Note: the PDK is modified. The flow below ran on IHP SG13G2 with a modified .lib file, in which the cells' delays, pin capacitances and power were randomly rescaled. The results are therefore not those of the original IHP SG13G2. The other PDK files (.lef, .gds, wire RC) are unchanged.

File: src/rtl/logic_arbiter.sv
// logic_arbiter: two-requester arbiter in front of one shared 4-bit logic unit.
// Each accepted operation takes IDLE -> EXEC -> RESP. The result is held in RESP
// until the consumer takes it.
// Optional feature: define LOGIC_ARB_ROUND_ROBIN_EN to alternate the grant on ties.
// When it is undefined, requester 0 always wins a tie.

module and_4bit (
    input  logic [3:0] a,
    input  logic [3:0] b,
    output logic [3:0] y
);
    assign y = a & b;
endmodule

module or_4bit (
    input  logic [3:0] a,
    input  logic [3:0] b,
    output logic [3:0] y
);
    assign y = a | b;
endmodule

module xor_4bit (
    input  logic [3:0] a,
    input  logic [3:0] b,
    output logic [3:0] y
);
    assign y = a ^ b;
endmodule

module logic_arbiter (
    input  logic       clk,
    input  logic       reset,
    input  logic       req0_valid,
    output logic       req0_ready,
    input  logic [1:0] req0_op,
    input  logic [3:0] req0_a,
    input  logic [3:0] req0_b,
    input  logic       req1_valid,
    output logic       req1_ready,
    input  logic [1:0] req1_op,
    input  logic [3:0] req1_a,
    input  logic [3:0] req1_b,
    output logic       res_valid,
    input  logic       res_ready,
    output logic [3:0] res_data,
    output logic       res_id,
    output logic       busy
);

    typedef enum logic [1:0] {
        ST_IDLE = 2'b00,
        ST_EXEC = 2'b01,
        ST_RESP = 2'b10
    } state_t;

    typedef enum logic [1:0] {
        OP_AND  = 2'b00,
        OP_OR   = 2'b01,
        OP_XOR  = 2'b10,
        OP_NAND = 2'b11
    } op_t;

    state_t     state;
    op_t        op_q;
    logic [3:0] a_q;
    logic [3:0] b_q;
    logic       id_q;

`ifdef LOGIC_ARB_ROUND_ROBIN_EN
    logic       last_id;
`endif

    logic       grant_valid;
    logic       grant_id;
    logic [1:0] sel_op;
    logic [3:0] sel_a;
    logic [3:0] sel_b;
    logic [3:0] and_y;
    logic [3:0] or_y;
    logic [3:0] xor_y;
    logic [3:0] result;

    // Grant decision: only in IDLE and never while reset is high.
    always_comb begin
        // NOTE: every output of a combinational block gets a default first, so no path can infer a latch.
        grant_valid = 1'b0;
        grant_id    = 1'b0;
        if (!reset && state == ST_IDLE) begin
            if (req0_valid && req1_valid) begin
                grant_valid = 1'b1;
`ifdef LOGIC_ARB_ROUND_ROBIN_EN
                grant_id    = ~last_id;
`else
                grant_id    = 1'b0;
`endif
            end else if (req0_valid) begin
                grant_valid = 1'b1;
                grant_id    = 1'b0;
            end else if (req1_valid) begin
                grant_valid = 1'b1;
                grant_id    = 1'b1;
            end
        end
    end

    assign req0_ready = grant_valid & ~grant_id;
    assign req1_ready = grant_valid &  grant_id;

    assign sel_op = grant_id ? req1_op : req0_op;
    assign sel_a  = grant_id ? req1_a  : req0_a;
    assign sel_b  = grant_id ? req1_b  : req0_b;

    // One shared instance of each unit. The units are fed only from the latched operands.
    and_4bit u_and (.a(a_q), .b(b_q), .y(and_y));
    or_4bit  u_or  (.a(a_q), .b(b_q), .y(or_y));
    xor_4bit u_xor (.a(a_q), .b(b_q), .y(xor_y));

    // Result select. NAND reuses the AND unit and inverts its output.
    always_comb begin
        result = 4'b0000;
        case (op_q)
            OP_AND:  result = and_y;
            OP_OR:   result = or_y;
            OP_XOR:  result = xor_y;
            OP_NAND: result = ~and_y;
            default: result = 4'b0000;
        endcase
    end

    // Control FSM. All of its outputs are registered.
    always_ff @(posedge clk) begin
        // NOTE: sequential state uses non-blocking assignments only, so every register samples pre-edge values.
        if (reset) begin
            state     <= ST_IDLE;
            res_valid <= 1'b0;
            res_data  <= 4'b0000;
            res_id    <= 1'b0;
            busy      <= 1'b0;
            op_q      <= OP_AND;
            a_q       <= 4'b0000;
            b_q       <= 4'b0000;
            id_q      <= 1'b0;
`ifdef LOGIC_ARB_ROUND_ROBIN_EN
            last_id   <= 1'b1;
`endif
        end else begin
            case (state)
                ST_IDLE: begin
                    if (grant_valid) begin
                        op_q  <= op_t'(sel_op);
                        a_q   <= sel_a;
                        b_q   <= sel_b;
                        id_q  <= grant_id;
                        busy  <= 1'b1;
                        state <= ST_EXEC;
`ifdef LOGIC_ARB_ROUND_ROBIN_EN
                        last_id <= grant_id;
`endif
                    end
                end
                ST_EXEC: begin
                    res_data  <= result;
                    res_id    <= id_q;
                    res_valid <= 1'b1;
                    state     <= ST_RESP;
                end
                ST_RESP: begin
                    if (res_ready) begin
                        res_valid <= 1'b0;
                        busy      <= 1'b0;
                        state     <= ST_IDLE;
                    end
                end
                default: begin
                    res_valid <= 1'b0;
                    busy      <= 1'b0;
                    state     <= ST_IDLE;
                end
            endcase
        end
    end

endmodule

File: config.mk
export PLATFORM = ihp-sg13g2
export DESIGN_NAME = logic_arbiter
export DESIGN_NICKNAME = d
export VERILOG_FILES = /design/src/rtl/logic_arbiter.sv
export SDC_FILE = /design/constraint.sdc
export NUM_CORES = 1
export LEC_CHECK = 0
export BUFFER_PORTS_ARGS = -buffer_cell sg13g2_buf_1
export CAP_MARGIN = 40
export CORE_MARGIN = 25
export CORE_UTILIZATION = 50
export CTS_CLUSTER_SIZE = 8
export DETAILED_ROUTE_END_ITERATION = 12
export GPL_TIMING_DRIVEN = 0
export LIB_FILES = /design/modified/sg13g2_stdcell_typ_1p20V_25C.lib
export PLACE_DENSITY = 0.78
export SLEW_MARGIN = 25
export SYNTH_ARGS = -nofsm -noshare
export SYNTH_HDL_FRONTEND = slang
export SYNTH_SLANG_ARGS = --single-unit
File: constraint.sdc
create_clock -name clk -period 3.04 [get_ports clk]
set_input_delay 0.304 -clock clk [delete_from_list [all_inputs] [get_ports clk]]
set_output_delay 0.304 -clock clk [all_outputs]
set_load 0.05 [all_outputs]
File: ihp-sg13g2_excerpts/config.mk
# From ihp-sg13g2/config.mk (excerpt)
# The design's config.mk overrides what is set with ?=.
export DONT_USE_CELLS += \
sg13g2_lgcp_1 \
sg13g2_sighold \
sg13g2_slgcp_1 \
sg13g2_dfrbp_2
export CORE_MARGIN ?= 17.5
export PLACE_DENSITY ?= 0.65
export MIN_ROUTING_LAYER    ?= Metal2
export MAX_ROUTING_LAYER    ?= Metal5
File: ihp-sg13g2_excerpts/tech.lef
# From ihp-sg13g2/lef/sg13g2_tech.lef (excerpt)
LAYER Metal2
  TYPE ROUTING ;
  DIRECTION VERTICAL ;
  PITCH 0.48 ;
  WIDTH 0.20 ;
END Metal2
LAYER Metal3
  TYPE ROUTING ;
  DIRECTION HORIZONTAL ;
  PITCH 0.42 ;
  WIDTH 0.20 ;
END Metal3
LAYER Metal4
  TYPE ROUTING ;
  DIRECTION VERTICAL ;
  PITCH 0.48 ;
  WIDTH 0.20 ;
END Metal4
LAYER Metal5
  TYPE ROUTING ;
  DIRECTION HORIZONTAL ;
  PITCH 0.42 ;
  WIDTH 0.20 ;
END Metal5
# From ihp-sg13g2/lef/sg13g2_stdcell.lef (excerpt)
SITE CoreSite
  CLASS CORE ;
  SIZE 0.48 BY 3.78 ;
END CoreSite
File: ihp-sg13g2_excerpts/setRC.tcl
# From ihp-sg13g2/setRC.tcl (excerpt)
# Resistance in kohm and capacitance in pF, per um of wire. Final timing uses extracted values instead.
set_layer_rc -layer Metal2 -resistance 2.53519E-03 -capacitance 1.69121E-04
set_layer_rc -layer Metal3 -resistance 1.54329E-03 -capacitance 1.82832E-04
set_layer_rc -layer Metal4 -resistance 6.31424E-04 -capacitance 1.66454E-04
set_layer_rc -layer Metal5 -resistance 6.84051E-04 -capacitance 8.57431E-05
set_wire_rc -signal -resistance 2.07259E-03 -capacitance 1.73072E-04
set_wire_rc -clock -resistance 2.48603E-03 -capacitance 1.44812E-04
File: ihp-sg13g2_excerpts/modified/cells.lib
/* modified .lib (not the original values) */
/* An excerpt, not the whole library; the values are the modified ones that the flow read. It holds,
   for a selection of cell families, the type with the most total area after synthesis (run 1). Some
   cells of the worst setup path after synthesis (run 1) are included. Some of that path's arcs have
   their delay table, with only the index points near the path's slews and loads. Further tables are
   examples, with their first few index points only. Other cells, attributes and tables are omitted.
   */
/* /design/modified/sg13g2_stdcell_typ_1p20V_25C.lib (modified) */
library (sg13g2_stdcell_typ_1p20V_25C) {
  delay_model : table_lookup;
  capacitive_load_unit (1,pf);
  leakage_power_unit : "1pW";
  time_unit : "1ns";
  voltage_unit : "1V";
  input_threshold_pct_fall : 50;
  input_threshold_pct_rise : 50;
  nom_voltage : 1.2;
  output_threshold_pct_fall : 50;
  output_threshold_pct_rise : 50;
  slew_lower_threshold_pct_fall : 20;
  slew_lower_threshold_pct_rise : 20;
  slew_upper_threshold_pct_fall : 80;
  slew_upper_threshold_pct_rise : 80;
  power_lut_template (POWER_7x7ds1) {
    variable_1 : input_transition_time;
    variable_2 : total_output_net_capacitance;
  }
  lu_table_template (TIMING_DELAY_7x7ds1) {
    variable_1 : input_net_transition;
    variable_2 : total_output_net_capacitance;
  }
  power_lut_template (passive_POWER_7x1ds1) {
    variable_1 : input_transition_time;
  }
  cell (sg13g2_a221oi_1) {
    area : 14.5152;
    cell_leakage_power : 269.934;
    pin (Y) {
      direction : "output";
      function : "!((A1*A2)+(B1*B2)+C1)";
      timing () {
        related_pin : "A1";
        timing_sense : negative_unate;
        timing_type : combinational;
        cell_rise (TIMING_DELAY_7x7ds1) {
          index_1 ("0.0186, 0.0966");
          index_2 ("0.001, 0.0234, 0.039");
          values ( \
            "0.151642, 0.436437, 0.631788", \
            "0.191895, 0.479676, 0.675512" \
          );
        }
      }
      internal_power () {
        related_pin : "C1";
        rise_power (POWER_7x7ds1) {
          index_1 ("0.0186, 0.0966, 0.174");
          index_2 ("0.001, 0.0234, 0.039");
          values ( \
            "0.00257997, 0.00279628, 0.002797", \
            "0.00248078, 0.00263084, 0.00265478", \
            "0.00257396, 0.00263427, 0.00261359" \
          );
        }
      }
    }
    pin (A1) {
      direction : "input";
      capacitance : 0.00255123;
    }
    pin (A2) {
      direction : "input";
      capacitance : 0.00258212;
    }
    pin (B1) {
      direction : "input";
      capacitance : 0.0025151;
    }
    pin (B2) {
      direction : "input";
      capacitance : 0.00259771;
    }
    pin (C1) {
      direction : "input";
      capacitance : 0.00245607;
    }
  }
  cell (sg13g2_and3_1) {
    area : 12.7008;
    cell_leakage_power : 378.388;
    pin (X) {
      direction : "output";
      function : "(A*B*C)";
      timing () {
        related_pin : "A";
        timing_sense : positive_unate;
        timing_type : combinational;
        cell_rise (TIMING_DELAY_7x7ds1) {
          index_1 ("0.0186, 0.0966, 0.174");
          index_2 ("0.001, 0.0234");
          values ( \
            "0.12676, 0.233366", \
            "0.171597, 0.278923", \
            "0.204237, 0.313728" \
          );
        }
      }
    }
    pin (A) {
      direction : "input";
      capacitance : 0.00253572;
    }
    pin (B) {
      direction : "input";
      capacitance : 0.00251441;
    }
    pin (C) {
      direction : "input";
      capacitance : 0.00252248;
    }
  }
  cell (sg13g2_buf_1) {
    area : 7.2576;
    cell_leakage_power : 163.269;
    pin (X) {
      direction : "output";
      function : "A";
      timing () {
        related_pin : "A";
        timing_sense : positive_unate;
        timing_type : combinational;
        cell_fall (TIMING_DELAY_7x7ds1) {
          index_1 ("0.0186, 0.0966, 0.174");
          index_2 ("0.001, 0.0234, 0.039");
          values ( \
            "0.0479555, 0.0981808, 0.129924", \
            "0.077788, 0.129344, 0.161147", \
            "0.0959331, 0.148752, 0.180655" \
          );
        }
      }
    }
    pin (A) {
      direction : "input";
      capacitance : 0.00212759;
    }
  }
  cell (sg13g2_dfrbpq_1) {
    area : 48.9888;
    cell_leakage_power : 857.667;
    pin (Q) {
      direction : "output";
      function : "IQ";
      timing () {
        related_pin : "CLK";
        timing_sense : non_unate;
        timing_type : rising_edge;
        cell_rise (TIMING_DELAY_7x7ds1) {
          index_1 ("0.0186, 0.0966");
          index_2 ("0.001, 0.0234");
          values ( \
            "0.209458, 0.296885", \
            "0.259803, 0.348001" \
          );
        }
      }
    }
    pin (CLK) {
      direction : "input";
      capacitance : 0.00301895;
      internal_power () {
        rise_power (passive_POWER_7x1ds1) {
          index_1 ("0.0186, 0.0966, 0.174");
          values ( \
            "0.00651761, 0.00628969, 0.00630527" \
          );
        }
      }
    }
    pin (D) {
      direction : "input";
      capacitance : 0.00154739;
    }
    pin (RESET_B) {
      direction : "input";
      capacitance : 0.00554446;
    }
    ff (IQ,IQN) {
      clear : "RESET_B'";
      clocked_on : "CLK";
      next_state : "D";
    }
  }
  cell (sg13g2_inv_1) {
    area : 5.4432;
    cell_leakage_power : 81.2741;
    pin (Y) {
      direction : "output";
      function : "!(A)";
      timing () {
        related_pin : "A";
        timing_sense : negative_unate;
        timing_type : combinational;
        cell_rise (TIMING_DELAY_7x7ds1) {
          index_1 ("0.0186, 0.0966");
          index_2 ("0.001, 0.0234");
          values ( \
            "0.0318753, 0.13159", \
            "0.0617418, 0.197437" \
          );
        }
      }
    }
    pin (A) {
      direction : "input";
      capacitance : 0.00232263;
    }
  }
  cell (sg13g2_mux2_1) {
    area : 18.144;
    cell_leakage_power : 529.629;
    pin (X) {
      direction : "output";
      function : "(!S*A0)+(S*A1)";
      timing () {
        related_pin : "A0";
        timing_sense : positive_unate;
        timing_type : combinational;
        cell_rise (TIMING_DELAY_7x7ds1) {
          index_1 ("0.0186, 0.0966");
          index_2 ("0.001, 0.0234, 0.039");
          values ( \
            "0.101869, 0.192928, 0.250164", \
            "0.147661, 0.239148, 0.296509" \
          );
        }
      }
    }
    pin (A0) {
      direction : "input";
      capacitance : 0.00208541;
    }
    pin (A1) {
      direction : "input";
      capacitance : 0.00216346;
    }
    pin (S) {
      direction : "input";
      capacitance : 0.00378773;
    }
  }
  cell (sg13g2_nand2b_1) {
    area : 9.072;
    cell_leakage_power : 222.509;
    pin (Y) {
      direction : "output";
      function : "!(!A_N*B)";
      timing () {
        related_pin : "A_N";
        timing_sense : positive_unate;
        timing_type : combinational;
        cell_fall (TIMING_DELAY_7x7ds1) {
          index_1 ("0.0186, 0.0966, 0.174");
          index_2 ("0.001, 0.0234");
          values ( \
            "0.0563853, 0.142817", \
            "0.0853723, 0.172338", \
            "0.103356, 0.190589" \
          );
        }
      }
    }
    pin (A_N) {
      direction : "input";
      capacitance : 0.00192827;
    }
    pin (B) {
      direction : "input";
      capacitance : 0.00260182;
    }
  }
  cell (sg13g2_nor2b_1) {
    area : 9.072;
    cell_leakage_power : 175.848;
    pin (Y) {
      direction : "output";
      function : "!(A+!B_N)";
    }
    pin (A) {
      direction : "input";
      capacitance : 0.00283578;
    }
    pin (B_N) {
      direction : "input";
      capacitance : 0.00219795;
    }
  }
  cell (sg13g2_nor4_1) {
    area : 10.8864;
    pin (Y) {
      direction : "output";
      function : "!(A+B+C+D)";
      timing () {
        related_pin : "D";
        timing_sense : negative_unate;
        timing_type : combinational;
        cell_rise (TIMING_DELAY_7x7ds1) {
          index_1 ("0.0966, 0.174");
          index_2 ("0.0234, 0.039, 0.0648");
          values ( \
            "0.563886, 0.847655, 1.31578", \
            "0.605623, 0.889151, 1.35731" \
          );
        }
      }
    }
    pin (A) {
      direction : "input";
      capacitance : 0.00289715;
    }
    pin (B) {
      direction : "input";
      capacitance : 0.00291291;
    }
    pin (C) {
      direction : "input";
      capacitance : 0.00288316;
    }
    pin (D) {
      direction : "input";
      capacitance : 0.00274761;
    }
  }
  cell (sg13g2_o21ai_1) {
    area : 9.072;
    cell_leakage_power : 219.087;
    pin (Y) {
      direction : "output";
      function : "!((A1+A2)*B1)";
      timing () {
        related_pin : "A1";
        timing_sense : negative_unate;
        timing_type : combinational;
        cell_rise (TIMING_DELAY_7x7ds1) {
          index_1 ("0.0186, 0.0966, 0.174");
          index_2 ("0.001, 0.0234, 0.039");
          values ( \
            "0.104941, 0.351094, 0.519645", \
            "0.149697, 0.40197, 0.570965", \
            "0.178798, 0.445511, 0.615124" \
          );
        }
      }
      internal_power () {
        related_pin : "B1";
        rise_power (POWER_7x7ds1) {
          index_1 ("0.0186, 0.0966");
          index_2 ("0.001, 0.0234");
          values ( \
            "0.00165709, 0.00215961", \
            "0.00150703, 0.00192866" \
          );
        }
      }
    }
    pin (A1) {
      direction : "input";
      capacitance : 0.00377614;
    }
    pin (A2) {
      direction : "input";
      capacitance : 0.00374147;
    }
    pin (B1) {
      direction : "input";
      capacitance : 0.00359479;
    }
  }
  cell (sg13g2_or4_1) {
    area : 14.5152;
    cell_leakage_power : 167.547;
    pin (X) {
      direction : "output";
      function : "(A+B+C+D)";
      timing () {
        related_pin : "A";
        timing_sense : positive_unate;
        timing_type : combinational;
        cell_rise (TIMING_DELAY_7x7ds1) {
          index_1 ("0.0186, 0.0966");
          index_2 ("0.001, 0.0234, 0.039");
          values ( \
            "0.0763315, 0.155026, 0.204955", \
            "0.125012, 0.203533, 0.253479" \
          );
        }
      }
    }
    pin (A) {
      direction : "input";
      capacitance : 0.00222555;
    }
    pin (B) {
      direction : "input";
      capacitance : 0.00214755;
    }
    pin (C) {
      direction : "input";
      capacitance : 0.00211938;
    }
    pin (D) {
      direction : "input";
      capacitance : 0.00204877;
    }
  }
  cell (sg13g2_tiehi) {
    area : 7.2576;
    cell_leakage_power : 79.5506;
    pin (L_HI) {
      direction : "output";
      function : "1";
    }
  }
}
The following results are with the modified .lib, not the original.
-- Yosys cells after proc, flatten, opt, wreduce, memory -nomap -nowiden
Cells that the tools add are included.
- ROM bits: 0
- memories: 0
- flip-flop bits (word level): 20
- output and inout bits: 9
- latch bits: 0
- bits of input ports: 25
- memory bits (writable): 0
- word-level logic and storage cells: 52
- shifts and indexed selects: 0
- equality and inequality tests: 7
- bitwise gates (word level): 9
- divide/modulo/power cells: 0
- multiply operators: 0
- $add $sub $neg: 0
- multiplexer cells: 18
- order comparisons: 0
- reductions and logical operators: 9
- operator list (cell ; count):
    $pmux W4 S4 ; 1
    $mux W1 ; 9
    $mux W4 ; 2
    $eq A2 B2 Y1 const B ; 3
    $mux W2 ; 3
    $pmux W1 S3 ; 2
    $pmux W2 S3 ; 1
    $reduce_and A2 Y1 ; 3
    $and A4 B4 Y4 ; 1
    $eq A2 B1 Y1 const B ; 2
    $logic_not A2 Y1 ; 2
    $ne A2 B2 Y1 const B ; 2
    $not A4 Y4 ; 1
    $or A4 B4 Y4 ; 1
    $xor A4 B4 Y4 ; 1
    $not A1 Y1 ; 3
    $reduce_and A3 Y1 ; 1
    $and A1 B1 Y1 ; 2
    $logic_and A1 B1 Y1 ; 2
    $logic_not A1 Y1 ; 1

-- Longest topological paths before layout
Gate-level depths: netlist (run 1).
- depth in word-level cells: 6
- gate-level depth with buffers: 4
- depth with buffers taken out: 4

-- Modules after synthesis
Synthesis (run 1) repeated with hierarchy kept, for this count alone.
- cell total of the unflattened synthesis: 135
- area total of the unflattened synthesis: 2130.1 µm²
- modules (own cells, without submodules) (module ; sequential area each (µm²) ; cells an instance ; area each (µm²) ; instances):
    logic_arbiter ; 979.8 ; 123 ; 1999.5 ; 1
    xor_4bit ; 0.0 ; 4 ; 58.1 ; 1
    and_4bit ; 0.0 ; 4 ; 36.3 ; 1
    or_4bit ; 0.0 ; 4 ; 36.3 ; 1

-- Least setup slack after synthesis (run 1)
Ideal clock, no wire load.
- kind: input-to-output
- from: in req0_valid
- to: out req1_ready
- path buffers: 1
- required time: 2.736 ns
- setup slack: 1.184 ns
- stages: 3
- data arrival time: 1.552 ns
- cell sequence: nand2b_1 -> buf_1 -> nor4_1
- word-level cells in the longest chain between the ends: 4
- elaborated cells on any way between the ends: 8
- those cells by class: mux (6); bitwise (1); reduce/logical (1)
- RTL lines (element ; RTL line ; text):
    start: declaration ; 34 ; input logic req0_valid,
    $mux W1 / $logic_and A1 B1 Y1 (equally long branches) ; 97, 90 ;
    $mux W1 ; 90 ; if (req0_valid && req1_valid) begin
    $mux W1 ; 89 ; if (!reset && state == ST_IDLE) begin
    $and A1 B1 Y1 * ; 108 ; assign req1_ready = grant_valid & grant_id;
    end: declaration ; 40 ; output logic req1_ready,
Mark *: on every way between the ends. The rest lies on a longest branch, timed or not.

-- Worst setup path in the final report (run 1)
- from: reg state[0]
- to: out req0_ready
- word-level cells in the longest chain between the ends: 5
- elaborated cells on any way between the ends: 6
- those cells by class: mux (2); bitwise (2); reduce/logical (2)
- RTL lines (element ; RTL line ; text):
    start: declaration ; 64 ; state_t state;
    start signal: assignment ; 135 ; state <= ST_IDLE;
    start signal: assignment ; 156 ; state <= ST_EXEC;
    start signal: assignment ; 166 ; state <= ST_RESP;
    $logic_not A2 Y1 * ; 89 ;
    $logic_and A1 B1 Y1 * ; 89 ;
    $mux W1 ; 89 ;
    $not A1 Y1 ; 107 ; assign req0_ready = grant_valid & ~grant_id;
    $and A1 B1 Y1 * ; 107 ;
    end: declaration ; 35 ; output logic req0_ready,
Marked as above.

-- Use of the excerpt's cells after synthesis (run 1)
- cells by type (cell type ; count ; area of all instances (µm²)):
    dfrbpq_1 ; 20 ; 979.8
    a221oi_1 ; 10 ; 145.2
    o21ai_1 ; 15 ; 136.1
    nand2b_1 ; 13 ; 117.9
    inv_1 ; 12 ; 65.3
    or4_1 ; 4 ; 58.1
    and3_1 ; 4 ; 50.8
    buf_1 ; 5 ; 36.3
    nor2b_1 ; 4 ; 36.3
    mux2_1 ; 1 ; 18.1
    nor4_1 ; 1 ; 10.9
    tiehi ; 1 ; 7.3
    types not in the excerpt (10) ; 31 ; 321.1
    all cells ; 121 ; 1983.1

-- Cell delays on the worst setup path before layout (run 1)
Ideal clock, no wire load.
- kind: input-to-output
- input arrival: 0.3040 ns
- arc by arc (cell type ; pins ; edges ; slew at the input (ns) ; load (pF) ; cell delay (ns)):
    nand2b_1 ; A_N -> Y ; fall -> fall ; 0.0000 ; 0.0056 ; 0.0673
    buf_1 ; A -> X ; fall -> fall ; 0.0425 ; 0.0344 ; 0.1302
    nor4_1 ; D -> Y ; fall -> rise ; 0.1027 ; 0.0500 ; 1.0505
- data arrival time: 1.5520 ns
- required time: 2.7360 ns
- setup slack: 1.1840 ns

The following results are with the modified .lib, not the original.
==> results_dict.tcl, run 1 <==
set metrics [dict create \
    run_status "finished clean" \
    gpl.final_weighted_congestion 0.504 \
    final_net_count 214 \
    worst_clock_skew_ps 5.51 \
    hp-class "reg2reg" \
    synth_area_sq_mm 0.00198 \
    post_synth_inst_count 121 \
    regArea_sq_um 980 \
    postSynthRegisterBits 20 \
    fmax_ghz 0.602 \
    clkSinkCount 20 \
    wirelength_um 4080 \
    clock_path_buffers 2 \
    worstSetupPathType "reg2out" \
    count_of_endpoints_failing_hold_in_the_final_timing_report 0 \
    critical_path.endpoint_type "output port" \
    clock_tree_from_tritoncts "done" \
    synth_cell_type_count 22 \
    maxSlewViolCount 0 \
    detail-route-antenna-nets 0 \
    crit_top_cell "sg13g2_buf_1" \
    critical_path_required_ps 2740 \
    footprint_of_the_multi_input_gates_sq_um 862 \
    core_area_sq_mm 0.00377 \
    area.growth.synth_to_final_pct 24.6 \
    antenna_violations_before_repair 0 \
    route.layer.metal2.wl_um 2200 \
    r2r_slack_ps 1690 \
    number_of_max_fanout_violations_in_the_final_report 0 \
    reg2regPathDepth 5 \
    wire_per_inst_um 21.8 \
    power_density_mw_per_mm2 154 \
    max-vdd-ir-drop_uv 1700 \
    grt_overall_usage 0.0475 \
    antennaDiodeCount 0 \
    critical_path.endpoint "req0_ready" \
    drt_first_iter_violations 49 \
    worst-slew-pin-transition_ps 207 \
    ys_warn_count 1 \
    worst_ep_arrival_time_ps 1360 \
    num_io_pins 34 \
    place_hpwl_um 3440 \
    maxCapViolCount 0 \
    avg_cell_area_syn_sq_um 16.4 \
    critical_path.max_stage_delay_ps 320 \
    rsz_0062_raised_after_global_routing "false" \
    r2r-start "state[0]" \
    timing.critical_path.from "state[0]" \
    cts_root_buffer "sg13g2_buf_2" \
    p_leak_nw 127 \
    placement_rows 16 \
    routed-via-count 1020 \
    ys_seq_area_frac 0.494 \
    drt_pass1_iterations 4 \
    filler_cell_count 213 \
    wl_metal4_um 144 \
    floorplan.die.height_um 113 \
    io_buffers 33 \
    final.period_utilization 0.546 \
    post-route-util 0.655 \
    drc 0 \
    post_route_cells_drive_above_1_share 0.0481 \
    cts-htree-levels 2 \
    start_kind "flip-flop" \
    dr_wl_metal3_um 1690 \
    post_cts_resize_count 0 \
    floorplan.tapcells 0 \
    clk_latency_ps 170 \
    grt_remaining_overflow 0 \
    worstReg2RegEnd "a_q[2]" \
    hold_buffers 0 \
    grt_pass1_vias 1077 \
    grt_first_pass_wirelength_um 6530 \
    report.final.setup_viol 0 \
    via_per_inst 5.45 \
    die_area_sq_mm 0.0128 \
    worst_slew_margin 0.918 \
    postCtsSetupBuffers 0 \
    layout_min_cycle_time_ps 1660 \
    path_clk_slew_ps 50 \
    top_layer_used "Metal5" \
    worstPathCellList "nor3_2, buf_1, buf_1, and2_1, buf_1" \
    crit_slowest_cell "sg13g2_dfrbpq_1" \
    initial_utilization 0.525 \
    grt_max_degree 9 \
    cts_made_buffers 5 \
    tns_ps 0 \
    worstPathMaxFanout 8 \
    die_w_um 113 \
]
[metrics by stage]
step | instances | setup WS (ps) | hold WS [ps] | area (sq um) | total power, W
6_report | 187 | 1380 | 399 | 2470 | 0.000380
5_1_grt | 187 | 1280 | 431 | 2470 | 0.000404
4_1_cts | 187 | 1370 | 399 | 2470 | 0.000383
3_5_place_dp | 182 | 1540 | 382 | 2430 | 0.000309
3_3_place_gp | 173 | 1600 | 378 | 2360 | 0.000302
2_1_floorplan | 140 | 1180 | 370 | 2120 | 0.000285
[cells by family (layout without fill, tap and decap cells)]
group | count (synthesis) | after routing | synth area share
multiplexers | 1 | 1 | 0.00915
AND/OR/NAND/NOR | 42 | 42 | 0.220
AO/OA/AOI/OAI | 37 | 37 | 0.206
other | 1 | 20 | 0.00366
flip-flops | 20 | 20 | 0.494
buffers and inverters | 20 | 67 | 0.0677
[synthesized netlist by cell type]
cell type / number / area share
sg13g2_a21o_1: 5 / 0.032
sg13g2_a21oi_1: 7 / 0.032
sg13g2_a221oi_1: 10 / 0.073
sg13g2_and2_1: 1 / 0.0046
sg13g2_and3_1: 4 / 0.026
sg13g2_buf_1: 5 / 0.018
sg13g2_buf_2: 2 / 0.0091
sg13g2_buf_4: 1 / 0.0073
sg13g2_dfrbpq_1: 20 / 0.49
sg13g2_inv_1: 12 / 0.033
sg13g2_mux2_1: 1 / 0.0091
sg13g2_nand2b_1: 13 / 0.059
sg13g2_nand3b_1: 4 / 0.026
sg13g2_nor2_1: 3 / 0.011
sg13g2_nor2b_1: 4 / 0.018
sg13g2_nor3_1: 4 / 0.018
sg13g2_nor3_2: 1 / 0.0082
sg13g2_nor4_1: 1 / 0.0055
sg13g2_o21ai_1: 15 / 0.069
sg13g2_or2_1: 3 / 0.014
sg13g2_or4_1: 4 / 0.029
sg13g2_tiehi: 1 / 0.0037
[worst max-delay path, delay by kind of cell, from the launching register on]
family | cells | cell delay [ps]
AND/OR/NAND/NOR | 2 | 410
buffers and inverters | 3 | 460
flip-flops | 1 | 320
[layout by cell type (no fill, tap or decap), drive strengths merged, types with 5 or more instances in the layout]
cell     n
buf     55
dfrbpq  20
a221oi  10
a21o     5
a21oi    7
tiehi   20
o21ai   15
nand2b  13
inv     12
nor3     5
[how the worst min path moves through the flow]
stage,from,endpoint,slack (ps),cells after the start
after floorplan,id_q,id_q,370,2
after global placement,res_data[3],res_data[3],380,2
after detailed placement,res_data[0],res_data[0],380,2
after CTS,req1_valid,id_q,400,3
after global routing,req1_valid,id_q,430,3
final,res_data[0],res_data[0],400,2
[final cells by class]
| class | instances | area share |
|---|---|---|
| multi-input combinational | 80 | 0.349 |
| timing repair buffer | 42 | 0.123 |
| inverter | 12 | 0.0264 |
| buffer | 8 | 0.0279 |
| sequential | 20 | 0.396 |
| tie | 20 | 0.0587 |
| clock buffer | 5 | 0.0184 |
[flip-flops by register name (all words and copies together) (netlist names)]
register and flops:
busy 1, res_id 1, res_data 4, b_q 4, a_q 4, res_valid 1
id_q 1, state 2, op_q 2
[where the power goes]
part	switching [W]	internal, W
sequential	0.0000101	0.000224
clock	0.0000551	0.0000184
combinational	0.0000487	0.0000234
total	0.000114	0.000266
[layer usage]
| layer | vias to the layer above | global-route usage |
|---|---|---|
| Metal5 | - | 0 |
| Metal4 | 5 | 0 |
| Metal3 | 26 | 0.0710 |
| Metal2 | 431 | 0.126 |
| Metal1 | 558 | - |
Note: power is estimated with default switching activity, not from simulation.
==> inputs of run 2 (changes only) <==
CORE_UTILIZATION = 47   (was 50)
PLACE_DENSITY = 0.76   (was 0.78)
clock period = 1.45 ns   (was 3.04 ns; I/O delays follow)
The following results are with the modified .lib, not the original.
==> run 2 against run 1 <==
Net effect: final area grew 1.0%; routed wire length up 4.2%; clock power increased by 110%; combinational power grew 110%; flip-flop and latch count unchanged; total power increased by 110%; first-iteration DRC count is 130% higher; highest routed layer is now Metal4; critical path type is now reg2reg; non-clock buffer count up 1.
==> results_dict.tcl, run 2 (synthesis gave the netlist of run 1 again) <==
set metrics [dict create \
    area.growth.synth_to_final_pct 25.9 \
    fmax_ghz 0.741 \
    grt_remaining_overflow 0 \
    core_area_sq_mm 0.00389 \
    clock_path_buffers 2 \
    post_route_cells_drive_above_1_share 0.0745 \
    cts_made_buffers 5 \
    final.period_utilization 0.930 \
    dr_wl_metal3_um 1920 \
    cts_root_buffer "sg13g2_buf_2" \
    worst-slew-pin-transition_ps 201 \
    detail-route-antenna-nets 0 \
    rsz_0062_raised_after_global_routing "false" \
    worst_ep_arrival_time_ps 1300 \
    maxCapViolCount 0 \
    drt_first_iter_violations 112 \
    power_w 0.000805 \
    grt_pass1_vias 1086 \
    final_net_count 215 \
    gpl.final_weighted_congestion 0.499 \
    report.final.setup_viol 0 \
    path_clk_slew_ps 60 \
    die_w_um 115 \
    hp-class "in2reg" \
    grt_overall_usage 0.0487 \
    power_density_mw_per_mm2 322 \
    antennaDiodeCount 0 \
    tns_ps 0 \
    wire_per_inst_um 22.6 \
    drc 0 \
    layout_min_cycle_time_ps 1350 \
    critical_path.max_stage_delay_ps 300 \
    route.layer.metal2.wl_um 2270 \
    maxSlewViolCount 0 \
    grt_first_pass_wirelength_um 6790 \
    grt_max_degree 9 \
    clock_tree_from_tritoncts "done" \
    clkSinkCount 20 \
    p_leak_nw 141 \
    number_of_max_fanout_violations_in_the_final_report 0 \
    crit_slowest_cell "sg13g2_dfrbpq_2" \
    filler_cell_count 201 \
    floorplan.die.height_um 115 \
    critical_path_buf_inv_count 3 \
    place_hpwl_um 3500 \
    via_per_inst 5.39 \
    footprint_of_the_multi_input_gates_sq_um 873 \
    wl_metal4_um 67 \
    critical_path.endpoint_type "flip-flop" \
    io_buffers 33 \
    run_status "finished clean" \
    worstPathMaxFanout 8 \
    worstPathCellList "nor3_2, buf_1, nand2b_1, buf_4, buf_1, a221oi_1" \
    finalNonFillerCells 188 \
    placement_rows 16 \
    critical_path_required_ps 1410 \
    worst_clock_skew_ps 7.14 \
    final_common_cell "sg13g2_buf_1" \
    regArea_sq_um 983 \
    layout.cells.most_common_list "sg13g2_buf_1, sg13g2_tiehi, sg13g2_dfrbpq_1" \
    worstSetupPathType "reg2reg" \
    initial_utilization 0.510 \
    pre_cts_slack_ps 152 \
    max-vdd-ir-drop_uv 4900 \
    layout_top_registers "a_q x4, b_q x4, res_data x4" \
    crit_path_setup_slack_layout_ps 101 \
    cts-htree-levels 2 \
    routed-via-count 1013 \
    drt_pass1_iterations 4 \
    worst_slew_margin 0.920 \
    die_area_sq_mm 0.0132 \
    post-route-util 0.642 \
    floorplan.tapcells 0 \
    wirelength_um 4260 \
    cpLargestDelayFamily "buffers and inverters" \
    numPlacedInstances 182 \
    crit_top_cell "sg13g2_buf_1" \
    antenna_violations_before_repair 0 \
    count_of_endpoints_failing_hold_in_the_final_timing_report 0 \
    start_kind "flip-flop" \
    clk_latency_ps 170 \
    num_io_pins 34 \
]
## run 2: cell count changes in the layout (fill, tap and decap cells not counted), sizes merged
| cell | delta |
|---|---|
| buf | +1 |
## run 2: path summary, 6_finish.rpt
path | startpoint | end | cells past startpoint | slack, ps
worst max-delay path | state[1] | b_q[3] | 6 | 100
worst min-delay path | req1_valid | id_q | 3 | 240
worst max register to register | state[1] | b_q[3] | 6 | 100
worst min register to register | res_data[1] | res_data[1] | 2 | 400
## run 2: area by class of cell
class / instances / share of cell area
flip-flops and latches: 20 / 0.394
multi-input cells: 80 / 0.350
repair buffers: 43 / 0.126
tie cells: 20 / 0.0581
plain buffers: 8 / 0.0276
inverters: 12 / 0.0262
clock buffers: 5 / 0.0182
## run 2: timing repair
item	in CTS	in global routing
setup buffers	0	1
hold endpoints to repair	0	0
gates cloned	0	0
endpoints found under the setup margin	1	1
gates resized for setup	1	3
pin swaps	0	1
hold buffers	0	0
## run 2: report_power, final
part / switching (W) / internal [W]
Combinational: 0.000105 / 0.0000503
Sequential: 0.0000226 / 0.000471
Clock: 0.000118 / 0.0000386
Total: 0.000245 / 0.000559
## run 2: worst min-delay path: cells and delay by family
family	cells	cell delay [ps]
simple gates	1	60
compound gates	1	100
buf+inv	1	60
## run 2: through the flow
| step | hold slack (ps) | instance area [sq um] |
|---|---|---|
| global route | 239 | 2500 |
| finish | 238 | 2500 |
| detailed placement | 385 | 2440 |
| global placement | 378 | 2370 |
| CTS | 231 | 2480 |
| floorplan | 323 | 2130 |
## run 2: routing by layer
| layer | vias to the layer above | track usage | share of wire |
|---|---|---|---|
| Metal5 | - | 0 | 0 |
| Metal1 | 563 | - | - |
| Metal4 | 0 | 0 | 0.016 |
| Metal3 | 21 | 0.0765 | 0.45 |
| Metal2 | 429 | 0.124 | 0.53 |
==> inputs of run 3 (changes only) <==
CORE_UTILIZATION = 45   (was 47)
PLACE_DENSITY = 0.74   (was 0.76)
The following results are with the modified .lib, not the original.
==> run 3 against run 2 <==
Net effect: highest routed layer unchanged; first-iteration DRC count down 35%; sequential power about the same; total power down 1.3%; final cell count unchanged; routed wire length down 6.9%; via count down 1.4%; global-route usage down 0.63 points; critical path depth down 1; flip-flop and latch count unchanged; largest power group unchanged; largest cell class unchanged; clock power down 3%; combinational power down 3%; sequential share of layout area about the same.
==> results_dict.tcl, run 3 (synthesis gave the netlist of run 1 again) <==
set metrics [dict create \
    antennaDiodeCount 0 \
    grt_pass1_vias 1041 \
    number_of_max_fanout_violations_in_the_final_report 0 \
    power_density_mw_per_mm2 318 \
    fmax_ghz 0.744 \
    cts_made_buffers 5 \
    critical_path.max_stage_delay_ps 290 \
    drt_first_iter_violations 73 \
    switching_share 0.296 \
    floorplan.tapcells 0 \
    final.period_utilization 0.926 \
    via_per_inst 5.31 \
    worst_clock_skew_ps 1.57 \
    worstPathCellList "nor3_2, buf_1, buf_1, and2_1, buf_2" \
    clkSinkCount 20 \
    worst_ep_arrival_time_ps 1200 \
    hold_buffers 0 \
    final_common_cell "sg13g2_buf_1" \
    run_status "finished clean" \
    grt_overall_usage 0.0424 \
    placement_rows 17 \
    worstSetupPathType "reg2out" \
    crit_top_cell "sg13g2_buf_1" \
    drt_pass1_iterations 4 \
    p_leak_nw 168 \
    detail-route-antenna-nets 0 \
    cpLargestDelayFamily "buffers and inverters" \
    area.growth.synth_to_final_pct 25.8 \
    worst_slew_margin 0.920 \
    drc 0 \
    io_buffers 33 \
    standard_cell_area_after_detailed_placement_sq_mm 0.00244 \
    critical_path_required_ps 1310 \
    clock_path_buffers 2 \
    tns_ps 0 \
    layout_min_cycle_time_ps 1340 \
    worst-slew-pin-transition_ps 201 \
    grt_max_degree 9 \
    cts-htree-levels 2 \
    reg2regPathDepth 6 \
    layout.cell_area.non_filler_sq_mm 0.00249 \
    wire_per_inst_um 21.1 \
    floorplan.die.height_um 116 \
    die_w_um 116 \
    cts_root_buffer "sg13g2_buf_2" \
    p_seq_frac 0.620 \
    grt_remaining_overflow 0 \
    routed-via-count 999 \
    post-route-util 0.590 \
    initial_utilization 0.469 \
    clockPowerShare 0.190 \
    die_area_sq_mm 0.0135 \
    count_of_endpoints_failing_hold_in_the_final_timing_report 0 \
    num_io_pins 34 \
    maxCapViolCount 0 \
    layout_top_registers "a_q x4, b_q x4, res_data x4" \
    clock_tree_from_tritoncts "done" \
    worst-path-stages 5 \
    critical_path.endpoint_type "output port" \
    crit_slowest_cell "sg13g2_dfrbpq_2" \
    internal-power_w 0.000559 \
    filler_cell_count 243 \
    max-vdd-ir-drop_uv 1320 \
    layout.cells.most_common_list "sg13g2_buf_1, sg13g2_tiehi, sg13g2_dfrbpq_1" \
    critical_path_buf_inv_count 3 \
    power.switching_w 0.000235 \
    worstPathMaxFanout 8 \
    place_hpwl_um 3290 \
    start_kind "flip-flop" \
    path_clk_slew_ps 50 \
    antenna_violations_before_repair 0 \
    core_area_sq_mm 0.00423 \
    final_net_count 215 \
    hold_path_depth 3 \
    clk_latency_ps 170 \
    gpl.final_weighted_congestion 0.512 \
    maxSlewViolCount 0 \
    share_comb_of_total_power 0.190 \
    grt_first_pass_wirelength_um 6350 \
    wirelength_um 3960 \
    hp-class "in2reg" \
    rsz_0062_raised_after_global_routing "false" \
    report.final.setup_viol 0 \
    post_route_cells_drive_above_1_share 0.0691 \
]
## run 3: cell types whose count changed in the layout (fill, tap and decap cells not counted)
cell          change
sg13g2_buf_1      +1
sg13g2_buf_2      -1
## run 3: repair_timing
item,CTS,global route
pin swaps,0,1
setup buffers,0,1
setup endpoints to repair,1,1
resized for setup,1,2
## run 3: final timing paths
check,from,endpoint,slack (ps)
setup / recovery,state[1],req0_ready,110
hold / removal,req1_valid,id_q,240
setup reg to reg,state[1],a_q[2],140
hold reg to reg,res_data[3],res_data[3],400
## run 3: per-stage QoR
stage	instances	worst slack (ps)	total power [W]	hold WS [ps]
detailed placement	182	153	0.000647	385
finish	188	107	0.000794	240
floorplan	140	346	0.000597	323
CTS	187	14.0	0.000802	240
global placement	173	227	0.000635	380
global route	188	18.3	0.000852	234
## run 3: final cells by class
type                            count  area, sq um  share of cell area
Buffer                              8         68.9              0.0276
Clock buffer                        5         45.4              0.0182
Inverter                           12         65.3              0.0262
Multi-Input combinational cell     80          873               0.350
Sequential cell                    20          983               0.394
Tie cell                           20          145              0.0582
Timing Repair Buffer               43          314               0.126
## run 3: per-layer routing
metal,track usage,wire length (um)
Metal2,0.110,2150
Metal3,0.0645,1780
Metal4,0,30
Metal5,0,0
## run 3: worst reg2reg max path, stage delays in order, from the launching register on
cell	delay (ps)
sg13g2_dfrbpq_2	290
sg13g2_nor3_2	170
sg13g2_buf_1	110
sg13g2_nand2b_1	70
sg13g2_buf_4	80
sg13g2_buf_1	120
sg13g2_a221oi_1	260
## run 3: power groups by stage
stage	Clock [W]	Combinational, W	Sequential, W
detailed placement	0	0.000149	0.000498
floorplan	0	0.0000868	0.000511
CTS	0.000160	0.000150	0.000491
global placement	0	0.000137	0.000498
finish	0.000151	0.000151	0.000493
global route	0.000184	0.000172	0.000496
